## config.mk

```make
export PLATFORM = ihp-sg13g2
export DESIGN_NAME = id_ex_stage
export DESIGN_NICKNAME = d
export VERILOG_FILES = /design/src/rtl/scrisc_pkg.sv /design/src/rtl/hazard_unit.sv /design/src/rtl/id_ex_stage.sv
export SDC_FILE = /design/constraint.sdc
export NUM_CORES = 1
export LEC_CHECK = 0
export BUFFER_PORTS_ARGS = -buffer_cell sg13g2_buf_1
export CAP_MARGIN = 5
export CORE_ASPECT_RATIO = 1.75
export CORE_UTILIZATION = 50
export DETAILED_ROUTE_END_ITERATION = 16
export PLACE_DENSITY = 0.89
export SETUP_SLACK_MARGIN = 0.5
export SYNTH_ARGS = -nofsm -noshare
export SYNTH_HDL_FRONTEND = slang
export SYNTH_SLANG_ARGS = --single-unit
```

## constraint.sdc

```tcl
create_clock -name clk -period 1.75 [get_ports clk]
set_input_delay 0.2625 -clock clk [delete_from_list [all_inputs] [get_ports clk]]
set_output_delay 0.2625 -clock clk [all_outputs]
set_load 0.01 [all_outputs]
```

## src/rtl/scrisc_pkg.sv

```systemverilog
// scrisc_pkg: shared widths, ALU op encodings and control-word types for the SCRISC-16 core.
package scrisc_pkg;
  localparam int DATA_W = 16;
  localparam int REG_AW = 3;
  localparam int R0 = 0;
  localparam logic [1:0] ALUOP_MEM = 2'b00;
  localparam logic [1:0] ALUOP_BR  = 2'b01;
  localparam logic [1:0] ALUOP_IMM = 2'b10;
  localparam logic [1:0] ALUOP_R   = 2'b11;
  typedef struct packed {
    logic [1:0] alu_op;
    logic [4:0] funct5;
    logic       alu_src;
    logic       mem_read;
    logic       mem_write;
    logic       reg_write;
    logic       mem_to_reg;
  } ctrl_t;
  localparam ctrl_t CTRL_BUBBLE = '0;
endpackage

```

## src/rtl/hazard_unit.sv

```systemverilog
// hazard_unit: flags a load-use hazard between the decode slot and a load sitting in EX.
module hazard_unit #(
  parameter int REG_AW = scrisc_pkg::REG_AW
) (
  input  logic              id_valid,
  input  logic [REG_AW-1:0] id_rs1,
  input  logic [REG_AW-1:0] id_rs2,
  input  logic              id_uses_rs1,
  input  logic              id_uses_rs2,
  input  logic              ex_valid,
  input  logic              ex_mem_read,
  input  logic [REG_AW-1:0] ex_rd,
  output logic              hazard
);
  import scrisc_pkg::*;
  always_comb
    hazard = id_valid & ex_valid & ex_mem_read & (ex_rd != REG_AW'(R0))
           & ((id_uses_rs1 & (id_rs1 == ex_rd)) | (id_uses_rs2 & (id_rs2 == ex_rd)));
endmodule

```

## src/rtl/id_ex_stage.sv

```systemverilog
// id_ex_stage: ID/EX pipeline register with load-use bubbles, stall hold, flush squash and bubble counter.
module id_ex_stage #(
  parameter int DATA_W = scrisc_pkg::DATA_W,
  parameter int REG_AW = scrisc_pkg::REG_AW,
  parameter int CNT_W  = 16
) (
  input  logic              clk,
  input  logic              rst,
  input  logic              id_valid,
  input  logic [1:0]        id_alu_op,
  input  logic [4:0]        id_funct5,
  input  logic [REG_AW-1:0] id_rs1,
  input  logic [REG_AW-1:0] id_rs2,
  input  logic [REG_AW-1:0] id_rd,
  input  logic              id_uses_rs1,
  input  logic              id_uses_rs2,
  input  logic [DATA_W-1:0] id_rs1_data,
  input  logic [DATA_W-1:0] id_rs2_data,
  input  logic [DATA_W-1:0] id_imm,
  input  logic              id_alu_src,
  input  logic              id_mem_read,
  input  logic              id_mem_write,
  input  logic              id_reg_write,
  input  logic              id_mem_to_reg,
  input  logic              flush,
  input  logic              ext_stall,
  output logic              ex_valid,
  output logic [1:0]        ex_alu_op,
  output logic [4:0]        ex_funct5,
  output logic [REG_AW-1:0] ex_rs1,
  output logic [REG_AW-1:0] ex_rs2,
  output logic [REG_AW-1:0] ex_rd,
  output logic [DATA_W-1:0] ex_rs1_data,
  output logic [DATA_W-1:0] ex_rs2_data,
  output logic [DATA_W-1:0] ex_imm,
  output logic              ex_alu_src,
  output logic              ex_mem_read,
  output logic              ex_mem_write,
  output logic              ex_reg_write,
  output logic              ex_mem_to_reg,
  output logic              stall_if_id,
  output logic [CNT_W-1:0]  bubble_cnt
);
  import scrisc_pkg::*;
  ctrl_t ctrl, id_ctrl;
  logic hazard;
  logic [CNT_W-1:0] cnt_next;
  hazard_unit #(.REG_AW(REG_AW)) u_hazard (
    .id_valid(id_valid), .id_rs1(id_rs1), .id_rs2(id_rs2),
    .id_uses_rs1(id_uses_rs1), .id_uses_rs2(id_uses_rs2),
    .ex_valid(ex_valid), .ex_mem_read(ex_mem_read), .ex_rd(ex_rd),
    .hazard(hazard)
  );
  // Non-valid slots still carry alu_op/funct5 but can never write anything.
  always_comb begin
    id_ctrl = '{alu_op: id_alu_op, funct5: id_funct5, alu_src: id_alu_src,
                mem_read: id_mem_read, mem_write: id_mem_write,
                reg_write: id_reg_write, mem_to_reg: id_mem_to_reg};
    id_ctrl = id_valid ? id_ctrl : '{alu_op: id_alu_op, funct5: id_funct5, default: 1'b0};
    cnt_next = bubble_cnt + CNT_W'(bubble_cnt != '1);
    stall_if_id = (hazard | ext_stall) & ~flush;
  end
  always_ff @(posedge clk)
    if (rst) begin
      ctrl        <= CTRL_BUBBLE;
      ex_valid    <= 1'b0;
      ex_rs1      <= '0;
      ex_rs2      <= '0;
      ex_rd       <= '0;
      ex_rs1_data <= '0;
      ex_rs2_data <= '0;
      ex_imm      <= '0;
      bubble_cnt  <= '0;
    end else if (flush) begin
      ctrl     <= CTRL_BUBBLE;
      ex_valid <= 1'b0;
    end else if (!ext_stall) begin
      if (hazard) begin
        ctrl       <= CTRL_BUBBLE;
        ex_valid   <= 1'b0;
        bubble_cnt <= cnt_next;
      end else begin
        ctrl        <= id_ctrl;
        ex_valid    <= id_valid;
        ex_rs1      <= id_rs1;
        ex_rs2      <= id_rs2;
        ex_rd       <= id_rd;
        ex_rs1_data <= id_rs1_data;
        ex_rs2_data <= id_rs2_data;
        ex_imm      <= id_imm;
      end
    end
  assign ex_alu_op     = ctrl.alu_op;
  assign ex_funct5     = ctrl.funct5;
  assign ex_alu_src    = ctrl.alu_src;
  assign ex_mem_read   = ctrl.mem_read;
  assign ex_mem_write  = ctrl.mem_write;
  assign ex_reg_write  = ctrl.reg_write;
  assign ex_mem_to_reg = ctrl.mem_to_reg;
endmodule

```

==> summary.txt, run 1 <==
Run status
  • Status: finished with violations
  • Violated checks: max-fanout violations

Worst setup path
  • R2r setup slk: 0.32 ns
  • Crit Reg-Reg Startpoint: ex_rd[1]
  • Crit path DAT: 1.17 ns
  • Kind of end point of the critical path: output port
  • Reg2Reg Capture Point: bubble_cnt[6]
  • Worst reg2reg path depth: 10
  • Critical path class: flip-flop to output port
  • Req. time, crit path: 1.49 ns
  • Startpoint Class: flip-flop
  • Crit Path Max Fanout: 5

Synth
  • Post-synthesis compound-gate area fraction: 4.24%
  • Most common cell in the synthesized netlist: nor2b_1
  • Simple-Gate Fraction of Synth Area: 21.7%
  • Synth area leaders: dfrbpq_1, mux2_1, nor2b_1, buf_16, buf_1
  • Syn Area/Cell: 18.9 sq um
  • Main combinational cell family by area after synthesis: simple AND/OR/NAND/NOR gates
  • Area leader, netlist: dfrbpq_1
  • Multiplexer share of the synthesized area: 14.2%
  • Ys flop type: dfrbpq_1
  • XOR/XNOR Fraction of Synth Area: 1.27%
  • Synth Cell Area: 8030 sq um
  • Commonest cells post-synth: nor2b_1, dfrbpq_1, mux2_1
  • Register area share after synthesis: 52.5%
  • Yosys warns: 1
  • Unique cell type count in the Yosys netlist: 27
  • Yosys top cell area share: 52.5%
  • Post-Synthesis Cells: 425
  • FF+latch count, synth: 86

Clock network
  • H-tree levels: 4
  • Worst skew pair latency: 0.30 ns
  • CTS Sinks: 86
  • TritonCTS Buffers: 17
  • Clock tree buffer depth: 2
  • CTS tree: built
  • CTS clk-pin slew, worst paths: 0.03 ns
  • Root Driver: buf_8

Power and ir drop
  • Peak supply drop: 3.39 mV
  • Pwr Density: 461 nW/um^2
  • LEAKAGE: 359 nW
  • Power Total: 0.00519 W

STA
  • Slew Viols, Final: 0
  • Clock Skew: 0.00503 ns
  • Max-fanout violation count: 1
  • Slew margin rel.: 91.1%
  • Minimum clock period: 1.43 ns
  • Final hold violations: 0
  • RSZ-0062 raised after global routing: true
  • Endpoints failing setup: 0
  • Final TNS setup: 0 ns
  • Tightest Pin Transition: 0.222 ns
  • Fmax: 0.697 GHz
  • Fin crit share: 82.0%

Drt
  • Metal3 WL post-DR: 6.63 mm
  • Via Count: 3882
  • # DRC: 0
  • Final WL: 19.0 mm
  • Routed Antenna Nets: 0
  • Starting DRT DRC Count: 210
  • Vias/cell: 5.25
  • Routed len/inst: 25.7 um
  • Routed wl Metal4: 968 um
  • Metal2 Wirelength: 11.4 mm
  • Router iterations before antenna repair: 4

Floorplanning
  • CORE AREA: 15500 sq um
  • Tap cells: 0
  • Initial Util: 51.7%
  • Die W: 131 um
  • Row count: 43
  • # IOs: 163
  • Chip height: 203 um
  • Die area: 26500 sq um

Finish
  • Layout cell share with drive strength beyond 1: 7.85%
  • ANT cells: 0
  • Final net count: 807
  • P&R area growth vs syn: 40.2%
  • Fill count: 655
  • Design area: 11300 sq um

Placed design
  • Routability cong.: 0.552
  • Number of port buffers: 162
  • Final HPWL DP: 14.7 mm
  • Area after DPL: 9760 sq um

Worst hold path
  • Path type of the worst min-delay path: input port to flip-flop
  • Hold path depth: 3
  • Hold path startpoint: id_alu_src
  • WHS Endpoint: ex_alu_src

Global routing
  • Total congestion overflow: 0
  • GRT Total Usage: 9.82%
  • Initial antenna violation count: 0
  • Vias in the first global route: 3881
  • Pin count of the biggest net entering global routing: 17
  • First-pass GRT wire length: 28.6 mm

Run
  • Number of max-cap violations: 0
[metrics by stage]
stage | instances | util, % | hold WS, ns | worst slack [ns]
finish | 739 | 72.5 | 0.149 | 0.315
global route | 739 | 72.5 | 0.138 | 0.227
CTS | 731 | 71.8 | 0.132 | 0.296
detailed placement | 687 | 62.9 | 0.296 | 0.174
global placement | 687 | 62.9 | 0.289 | 0.225
floorplan | 510 | - | 0.300 | 0.491
[how the worst max path moves through the flow]
stage                     startpoint     endpoint  slack [ns]  cells past startpoint
after floorplan            id_rs2[2]    ex_imm[0]        0.49                      9
after global placement     id_rs2[2]    ex_imm[5]        0.22                      8
after detailed placement   id_rs2[2]    ex_imm[9]        0.17                      8
after CTS                   ex_rd[0]  stall_if_id        0.30                      6
after global routing        ex_rd[2]  stall_if_id        0.23                      6
final                       ex_rd[1]  stall_if_id        0.32                      6
[critical path: stages, from the launching register on]
cell and delay (ns):
dfrbpq_2 0.21, xnor2_1 0.10, nand4_1 0.15, a21o_1 0.18
buf_8 0.09, a21oi_2 0.06, buf_2 0.09
[cell families (layout without fill, tap and decap cells)]
family          after synthesis  in the layout
compound gates               33             33
simple gates                192            192
other cells                   1             86
flops                        86             86
buf+inv                      43            272
mux                          63             63
xor+xnor                      7              7
[layout make-up]
type                            count  area [sq um]  area share (%)
Sequential cell                    86          4220            37.5
Multi-Input combinational cell    295          3390            30.1
Timing Repair Buffer              235          2170            19.2
Clock buffer                       17           749            6.66
Tie cell                           86           624            5.54
Clock inverter                     10          54.4           0.483
Inverter                           10          54.4           0.483
[cells in the final DEF (no fill, tap or decap), drive strengths merged, types with 5 or more instances in the layout]
| master | Yosys | layout |
|---|---|---|
| a21o | 6 | 6 |
| a21oi | 16 | 16 |
| a22oi | 8 | 8 |
| and2 | 5 | 5 |
| buf | 33 | 252 |
| dfrbpq | 86 | 86 |
| inv | 10 | 20 |
| mux2 | 63 | 63 |
| nand2 | 7 | 7 |
| nand3 | 13 | 13 |
| nand4 | 8 | 8 |
| nor2 | 19 | 19 |
| nor2b | 126 | 126 |
| nor3 | 5 | 5 |
| tiehi | 1 | 86 |
| xnor2 | 7 | 7 |
[report_power, final]
part / internal, W / total, W / switching (W)
Clock: 0.00138 / 0.00201 / 0.000627
Combinational: 0.000221 / 0.000400 / 0.000179
Sequential: 0.00275 / 0.00277 / 0.0000244
Total: 0.00435 / 0.00519 / 0.000831
[routing by layer]
layer   global-route usage, %  vias up  share of wire (%)
Metal5                      0        -                  0
Metal4                  0.668        0                5.1
Metal3                   11.9      125                 35
Metal2                   29.0     1740                 60
Metal1                      -     2017                  -
[repair_timing]
action,4_1_cts,5_1_grt
setup buffers,17,8
setup endpoints to repair,80,87
gates resized for setup,55,7
pin swaps,22,10
hold buffers,0,0
Note: power is estimated with default switching activity, not from simulation.
==> inputs of run 2 (changes only) <==
--- a/config.mk
+++ b/config.mk
@@ -8,9 +8,9 @@
 export BUFFER_PORTS_ARGS = -buffer_cell sg13g2_buf_1
 export CAP_MARGIN = 5
 export CORE_ASPECT_RATIO = 1.75
-export CORE_UTILIZATION = 50
+export CORE_UTILIZATION = 47
 export DETAILED_ROUTE_END_ITERATION = 16
-export PLACE_DENSITY = 0.89
+export PLACE_DENSITY = 0.88
 export SETUP_SLACK_MARGIN = 0.5
 export SYNTH_ARGS = -nofsm -noshare
 export SYNTH_HDL_FRONTEND = slang
==> constraint.sdc (replaced) <==
create_clock -name clk -period 1.3 [get_ports clk]
set_input_delay 0.195 -clock clk [delete_from_list [all_inputs] [get_ports clk]]
set_output_delay 0.195 -clock clk [all_outputs]
set_load 0.01 [all_outputs]
==> summary.txt, run 2 (synthesis results as in run 1) <==
Global routing
  • Initial antenna violation count: 0 (unchanged)
  • Total congestion overflow: 0 (unchanged)
  • Vias in the first global route: 3975 (+2.4%)
  • Pin count of the biggest net entering global routing: 17 (unchanged)
  • First-pass GRT wire length: 27.7 mm (-2.9%)
  • GRT Total Usage: 9.09% (-0.73 points)

STA
  • RSZ-0062 raised after global routing: true
  • Endpoints failing setup: 78 (+78)
  • Final WS setup: -0.172 ns (-0.488 ns)
  • Tightest Pin Transition: 0.276 ns (+0.0544 ns)
  • Clock Skew: 0.00384 ns (-0.00119 ns)
  • Final hold violations: 0 (unchanged)
  • Slew margin rel.: 89.0% (-2.2 points)
  • Fin crit share: 113%
  • Slew Viols, Final: 0 (unchanged)
  • Max-fanout violation count: 1 (unchanged)
  • Minimum clock period: 1.47 ns
  • Fmax: 0.679 GHz

Floorplanning
  • Tap cells: 0 (unchanged)
  • Initial Util: 48.0% (-3.7 points)
  • Chip height: 208 um (+2.6%)
  • Die W: 134 um (+2.3%)
  • # IOs: 163 (unchanged)
  • Row count: 45 (+4.7%)
  • Die area: 27800 sq um (+5.0%)
  • CORE AREA: 16700 sq um (+7.8%)

Worst hold path
  • Hold path depth: 3 (unchanged)
  • Path type of the worst min-delay path: input port to flip-flop

Run status
  • Violated checks: max-fanout violations, negative setup slack
  • Status: finished with violations

Finish
  • Layout cell share with drive strength beyond 1: 26.5% (+19 points)
  • Fill count: 708 (+8.1%)
  • Most frequent cells in the layout: buf_1, nor2b_1, tiehi, buf_2, mux2_1
  • P&R area growth vs syn: 51.7%
  • Non-filler cells, final: 758 (+2.6%)
  • Final net count: 821 (+1.7%)
  • ANT cells: 0 (unchanged)
  • Commonest non-fill, non-tap cell in the layout: buf_1

Clock network
  • CTS tree: built
  • H-tree levels: 4 (unchanged)
  • CTS Sinks: 86 (unchanged)
  • CTS clk-pin slew, worst paths: 0.03 ns (about the same)
  • Root Driver: buf_8
  • Worst skew pair latency: 0.29 ns (about the same)
  • Hold buffer count at CTS: 0 (unchanged)
  • Clock tree buffer depth: 2 (unchanged)
  • TritonCTS Buffers: 17 (unchanged)

Worst setup path
  • Startpoint Class: flip-flop
  • Slowest Stage Delay on Critical Path: 0.22 ns (about the same)
  • Kind of end point of the critical path: output port
  • Crit Path Max Fanout: 4 (-1)
  • Critical path class: flip-flop to output port
  • Req. time, crit path: 1.11 ns (-0.38 ns)
  • Worst reg2reg path depth: 9 (-1)
  • CP dominant cell by count: buf_8
  • Worst path cell trace: xnor2_1 > nand4_1 > a21o_1 > buf_8 > a21oi_2 > buf_8
  • Slowest-stage cell, CP: nand4_1
  • Crit path DAT: 1.28 ns (+0.11 ns)

Power and ir drop
  • Pwr Density: 586 nW/um^2 (+27%)
  • Power Total: 0.00714 W (+38%)
  • Peak supply drop: 10.2 mV (+200%)
  • LEAKAGE: 404 nW (+12%)

Drt
  • Starting DRT DRC Count: 211 (+0.48%)
  • Routed len/inst: 25.2 um (-2.0%)
  • # DRC: 0 (unchanged)
  • Router iterations before antenna repair: 4 (unchanged)
  • Vias/cell: 5.15 (-1.9%)
  • Routed Antenna Nets: 0 (unchanged)
  • Via Count: 3906 (+0.62%)
  • Final WL: 19.1 mm (+0.48%)

Placed design
  • Placed insts: 697 (+1.5%)
  • Final HPWL DP: 14.3 mm (-2.6%)
  • Routability cong.: 0.558 (+0.98%)
  • Number of port buffers: 162 (unchanged)

Run
  • Number of max-cap violations: 0 (unchanged)
run 2: path summary, 6_finish.rpt:
path	start	endpoint	slack [ns]
hold / removal	id_mem_read	ex_mem_read	0.08
setup reg to reg	ex_rd[2]	ex_rs1_data[2]	-0.16
setup / recovery	ex_rd[2]	stall_if_id	-0.17
hold reg to reg	bubble_cnt[15]	bubble_cnt[15]	0.31
run 2: what timing repair did:
item,4_1_cts,5_1_grt
setup buffers,15,14
gates resized for setup,82,132
endpoints found under the setup margin,116,169
pin swaps,18,19
run 2: metal layers:
layer   wire [um]  GRT usage (%)  part of all wire, %
Metal2      10600           24.1                   56
Metal3       7500           12.6                   39
Metal4        946           1.11                  5.0
Metal5          0              0                    0
run 2: through the flow:
stage	util (%)	hold WS, ns	setup TNS [ns]	setup WS, ns	instance area, sq um
2_1_floorplan	-	0.300	0	0.0787	8710
3_3_place_gp	59.5	0.288	-0.318	-0.0318	9960
3_5_place_dp	59.6	0.299	-1.53	-0.0884	9970
4_1_cts	67.9	0.0619	-3.07	-0.104	11400
5_1_grt	72.8	0.0747	-14.26	-0.220	12200
6_report	72.8	0.0765	-9.68	-0.172	12200
run 2: area by class of cell:
cell class / count / area (sq um) / area share [%]
Sequential cell: 86 / 4300 / 35.3
Multi-Input combinational cell: 295 / 3400 / 27.9
Timing Repair Buffer: 249 / 2960 / 24.3
Clock buffer: 22 / 786 / 6.45
Tie cell: 86 / 624 / 5.12
Clock inverter: 10 / 54.4 / 0.447
Inverter: 10 / 54.4 / 0.447
run 2: worst max-delay path: cells and delay by family (launching register included):
family / cells / cell delay [ns]
compound gates: 2 / 0.25
flops: 1 / 0.20
buf+inv: 2 / 0.18
simple gates: 1 / 0.22
xor+xnor: 1 / 0.12
run 2: report_power, final:
part | internal, W | total [W] | switching, W
Sequential | 0.00372 | 0.00375 | 0.0000348
Combinational | 0.000353 | 0.000605 | 0.000251
Clock | 0.00191 | 0.00278 | 0.000877
==> inputs of run 3 (changes only) <==
--- a/config.mk
+++ b/config.mk
@@ -8,9 +8,9 @@
 export BUFFER_PORTS_ARGS = -buffer_cell sg13g2_buf_1
 export CAP_MARGIN = 5
 export CORE_ASPECT_RATIO = 1.75
-export CORE_UTILIZATION = 47
+export CORE_UTILIZATION = 30
 export DETAILED_ROUTE_END_ITERATION = 16
-export PLACE_DENSITY = 0.88
+export PLACE_DENSITY = 0.63
 export SETUP_SLACK_MARGIN = 0.5
 export SYNTH_ARGS = -nofsm -noshare
 export SYNTH_HDL_FRONTEND = slang
==> summary.txt, run 3 (synthesis results as in run 1) <==
Finish
  • P&R area growth vs syn: 60.9%
  • Final net count: 869 (+5.8%)
  • Multi-input gate area: 3390 sq um (-0.37%)
  • Fill count: 1530 (+120%)
  • Sequential standard cell area: 4310 sq um (+0.17%)
  • Layout cell share with drive strength beyond 1: 26.7% (+0.16 points)
  • ANT cells: 0 (unchanged)
  • Non-filler cells, final: 806 (+6.3%)
  • Design area: 12900 sq um (+6.1%)
  • Commonest non-fill, non-tap cell in the layout: buf_1
  • Most frequent cells in the layout: buf_1, nor2b_1, tiehi, buf_2, mux2_1

Power and ir drop
  • LEAKAGE: 929 nW (+130%)
  • Power Total: 0.00719 W (+0.68%)
  • Switching power total: 0.00117 W (+0.84%)
  • Internal power: 0.00602 W (+0.64%)
  • Pwr Density: 557 nW/um^2 (-5.1%)
  • Combinational share of power: 8.7% (+0.2 points)
  • Sw Ratio: 16.3% (+0.026 points)
  • Peak supply drop: 8.33 mV (-18%)
  • Clock power frac: 39.0% (about the same)
  • Sequential Power Share: 52.2% (-0.3 points)

STA
  • WHS: 0.0804 ns (+0.00384 ns)
  • Fin crit share: 114% (+0.86 points)
  • Max-fanout violation count: 1 (unchanged)
  • RSZ-0062 raised after global routing: true
  • Endpoints failing setup: 87 (+12%)
  • Final WS setup: -0.184 ns (-0.0112 ns)
  • Slew margin rel.: 91.0% (+2.0 points)
  • Minimum clock period: 1.48 ns (+0.0112 ns)
  • Final hold violations: 0 (unchanged)
  • Tightest Pin Transition: 0.226 ns (-0.0502 ns)
  • Clock Skew: 0.00658 ns (+0.00274 ns)
  • Slew Viols, Final: 0 (unchanged)
  • Fmax: 0.674 GHz (-0.76%)

Global routing
  • First-pass GRT wire length: 27.2 mm (-2.0%)
  • Initial antenna violation count: 0 (unchanged)
  • Vias in the first global route: 3961 (-0.35%)
  • Pin count of the biggest net entering global routing: 17 (unchanged)
  • Total congestion overflow: 0 (unchanged)
  • GRT Total Usage: 6.05% (-3.0 points)

Drt
  • Vias/cell: 4.70 (-8.8%)
  • Starting DRT DRC Count: 148 (-30%)
  • Routed len/inst: 22.3 um (-11%)
  • # DRC: 0 (unchanged)
  • Via Count: 3789 (-3.0%)
  • Final WL: 18.0 mm (-5.7%)
  • Routed Antenna Nets: 0 (unchanged)
  • Router iterations before antenna repair: 4 (unchanged)

Floorplanning
  • Initial Util: 30.7% (-17 points)
  • Tap cells: 0 (unchanged)
  • # IOs: 163 (unchanged)
  • Die W: 159 um (+19%)
  • Die area: 39900 sq um (+43%)
  • CORE AREA: 26100 sq um (+56%)
  • Chip height: 251 um (+21%)
  • Row count: 56 (+24%)

Worst setup path
  • Reg2Reg Capture Point: ex_imm[7]
  • Crit Reg-Reg Startpoint: ex_rd[1]
  • Startpoint Class: flip-flop
  • Kind of end point of the critical path: flip-flop
  • R2r setup slk: -0.18 ns (-0.02 ns)
  • Critical path class: flip-flop to flip-flop
  • Crit path DAT: 1.66 ns (+0.38 ns)
  • Crit Path Max Fanout: 8 (+4)
  • Req. time, crit path: 1.47 ns (+0.36 ns)
  • Worst reg2reg path depth: 11 (+2)

Clock network
  • Clock tree buffer depth: 2 (unchanged)
  • CTS clk-pin slew, worst paths: 0.03 ns (about the same)
  • TritonCTS Buffers: 17 (unchanged)
  • CTS tree: built
  • H-tree levels: 4 (unchanged)
  • Worst skew pair latency: 0.30 ns (about the same)
  • Root Driver: buf_8
  • Hold buffer count at CTS: 0 (unchanged)
  • CTS Sinks: 86 (unchanged)

Worst hold path
  • Hold path startpoint: id_mem_write
  • Path type of the worst min-delay path: input port to flip-flop
  • WHS Endpoint: ex_mem_write
  • Hold path depth: 3 (unchanged)

Placed design
  • Final HPWL DP: 13.7 mm (-4.3%)
  • Number of port buffers: 162 (unchanged)
  • Placed insts: 712 (+2.2%)
  • Area after DPL: 10100 sq um (+1.4%)
  • Routability cong.: 0.551 (-1.2%)
  • Pre-CTS setup slack: -0.0684 ns (+0.0199 ns)

Run status
  • Status: finished with violations
  • Violated checks: max-fanout violations, negative setup slack

Run
  • Number of max-cap violations: 0 (unchanged)
[run 3: critical path, stage by stage, from the launching register on]
cell and delay [ns]:
dfrbpq_2 0.19, buf_2 0.09, buf_8 0.07, or3_1 0.18, nand2_2 0.04, a21o_1 0.11, buf_1 0.08, buf_2 0.08
and2_2 0.16, buf_16 0.12, buf_16 0.08, mux2_1 0.15
[run 3: stage by stage]
step / utilization [%] / TNS (ns)
global route: 49.5 / -18.50
finish: 49.5 / -12.03
detailed placement: 38.7 / -2.71
floorplan: - / 0
global placement: 38.7 / -1.36
CTS: 44.8 / -6.94
[run 3: worst max path at each step]
stage	start	end	slack (ns)
5_1_grt	ex_rd[2]	bubble_cnt[3]	-0.28
3_5_place_dp	id_rs1[2]	ex_rs1_data[0]	-0.07
6_report	ex_rd[1]	ex_imm[7]	-0.18
2_1_floorplan	ex_rd[2]	ex_imm[0]	0.08
4_1_cts	ex_rd[0]	bubble_cnt[7]	-0.16
3_3_place_gp	id_rs1[2]	ex_rs2_data[5]	-0.04
[run 3: repair_timing]
| item | in CTS | in global routing |
|---|---|---|
| endpoints found under the setup margin | 133 | 171 |
| gates resized for setup | 112 | 133 |
| setup buffers | 22 | 40 |
| pin swaps | 17 | 32 |
[run 3: metal layers]
layer | GRT usage [%] | share of wire, % | vias to the layer above | wire length, um
Metal2 | 14.9 | 54 | 1626 | 9670
Metal3 | 9.97 | 46 | 20 | 8220
Metal5 | 0 | 0 | - | 0
Metal1 | - | - | 2143 | -
Metal4 | 0 | 0.57 | 0 | 103
[run 3: area by class of cell]
class,count,area share (%)
multi-input cells,295,26.2
flip-flops and latches,86,33.4
repair buffers,297,28.6
clock buffers,22,6.08
clock inverters,10,0.421
tie cells,86,4.83
inverters,10,0.421
[run 3: power groups by stage]
stage	clock network (W)	logic [W]	registers [W]
after detailed placement	0	0.000477	0.00377
after floorplan	0	0.000300	0.00378
after global placement	0	0.000476	0.00376
after global routing	0.00300	0.000685	0.00376
after CTS	0.00289	0.000524	0.00374
final	0.00281	0.000628	0.00375
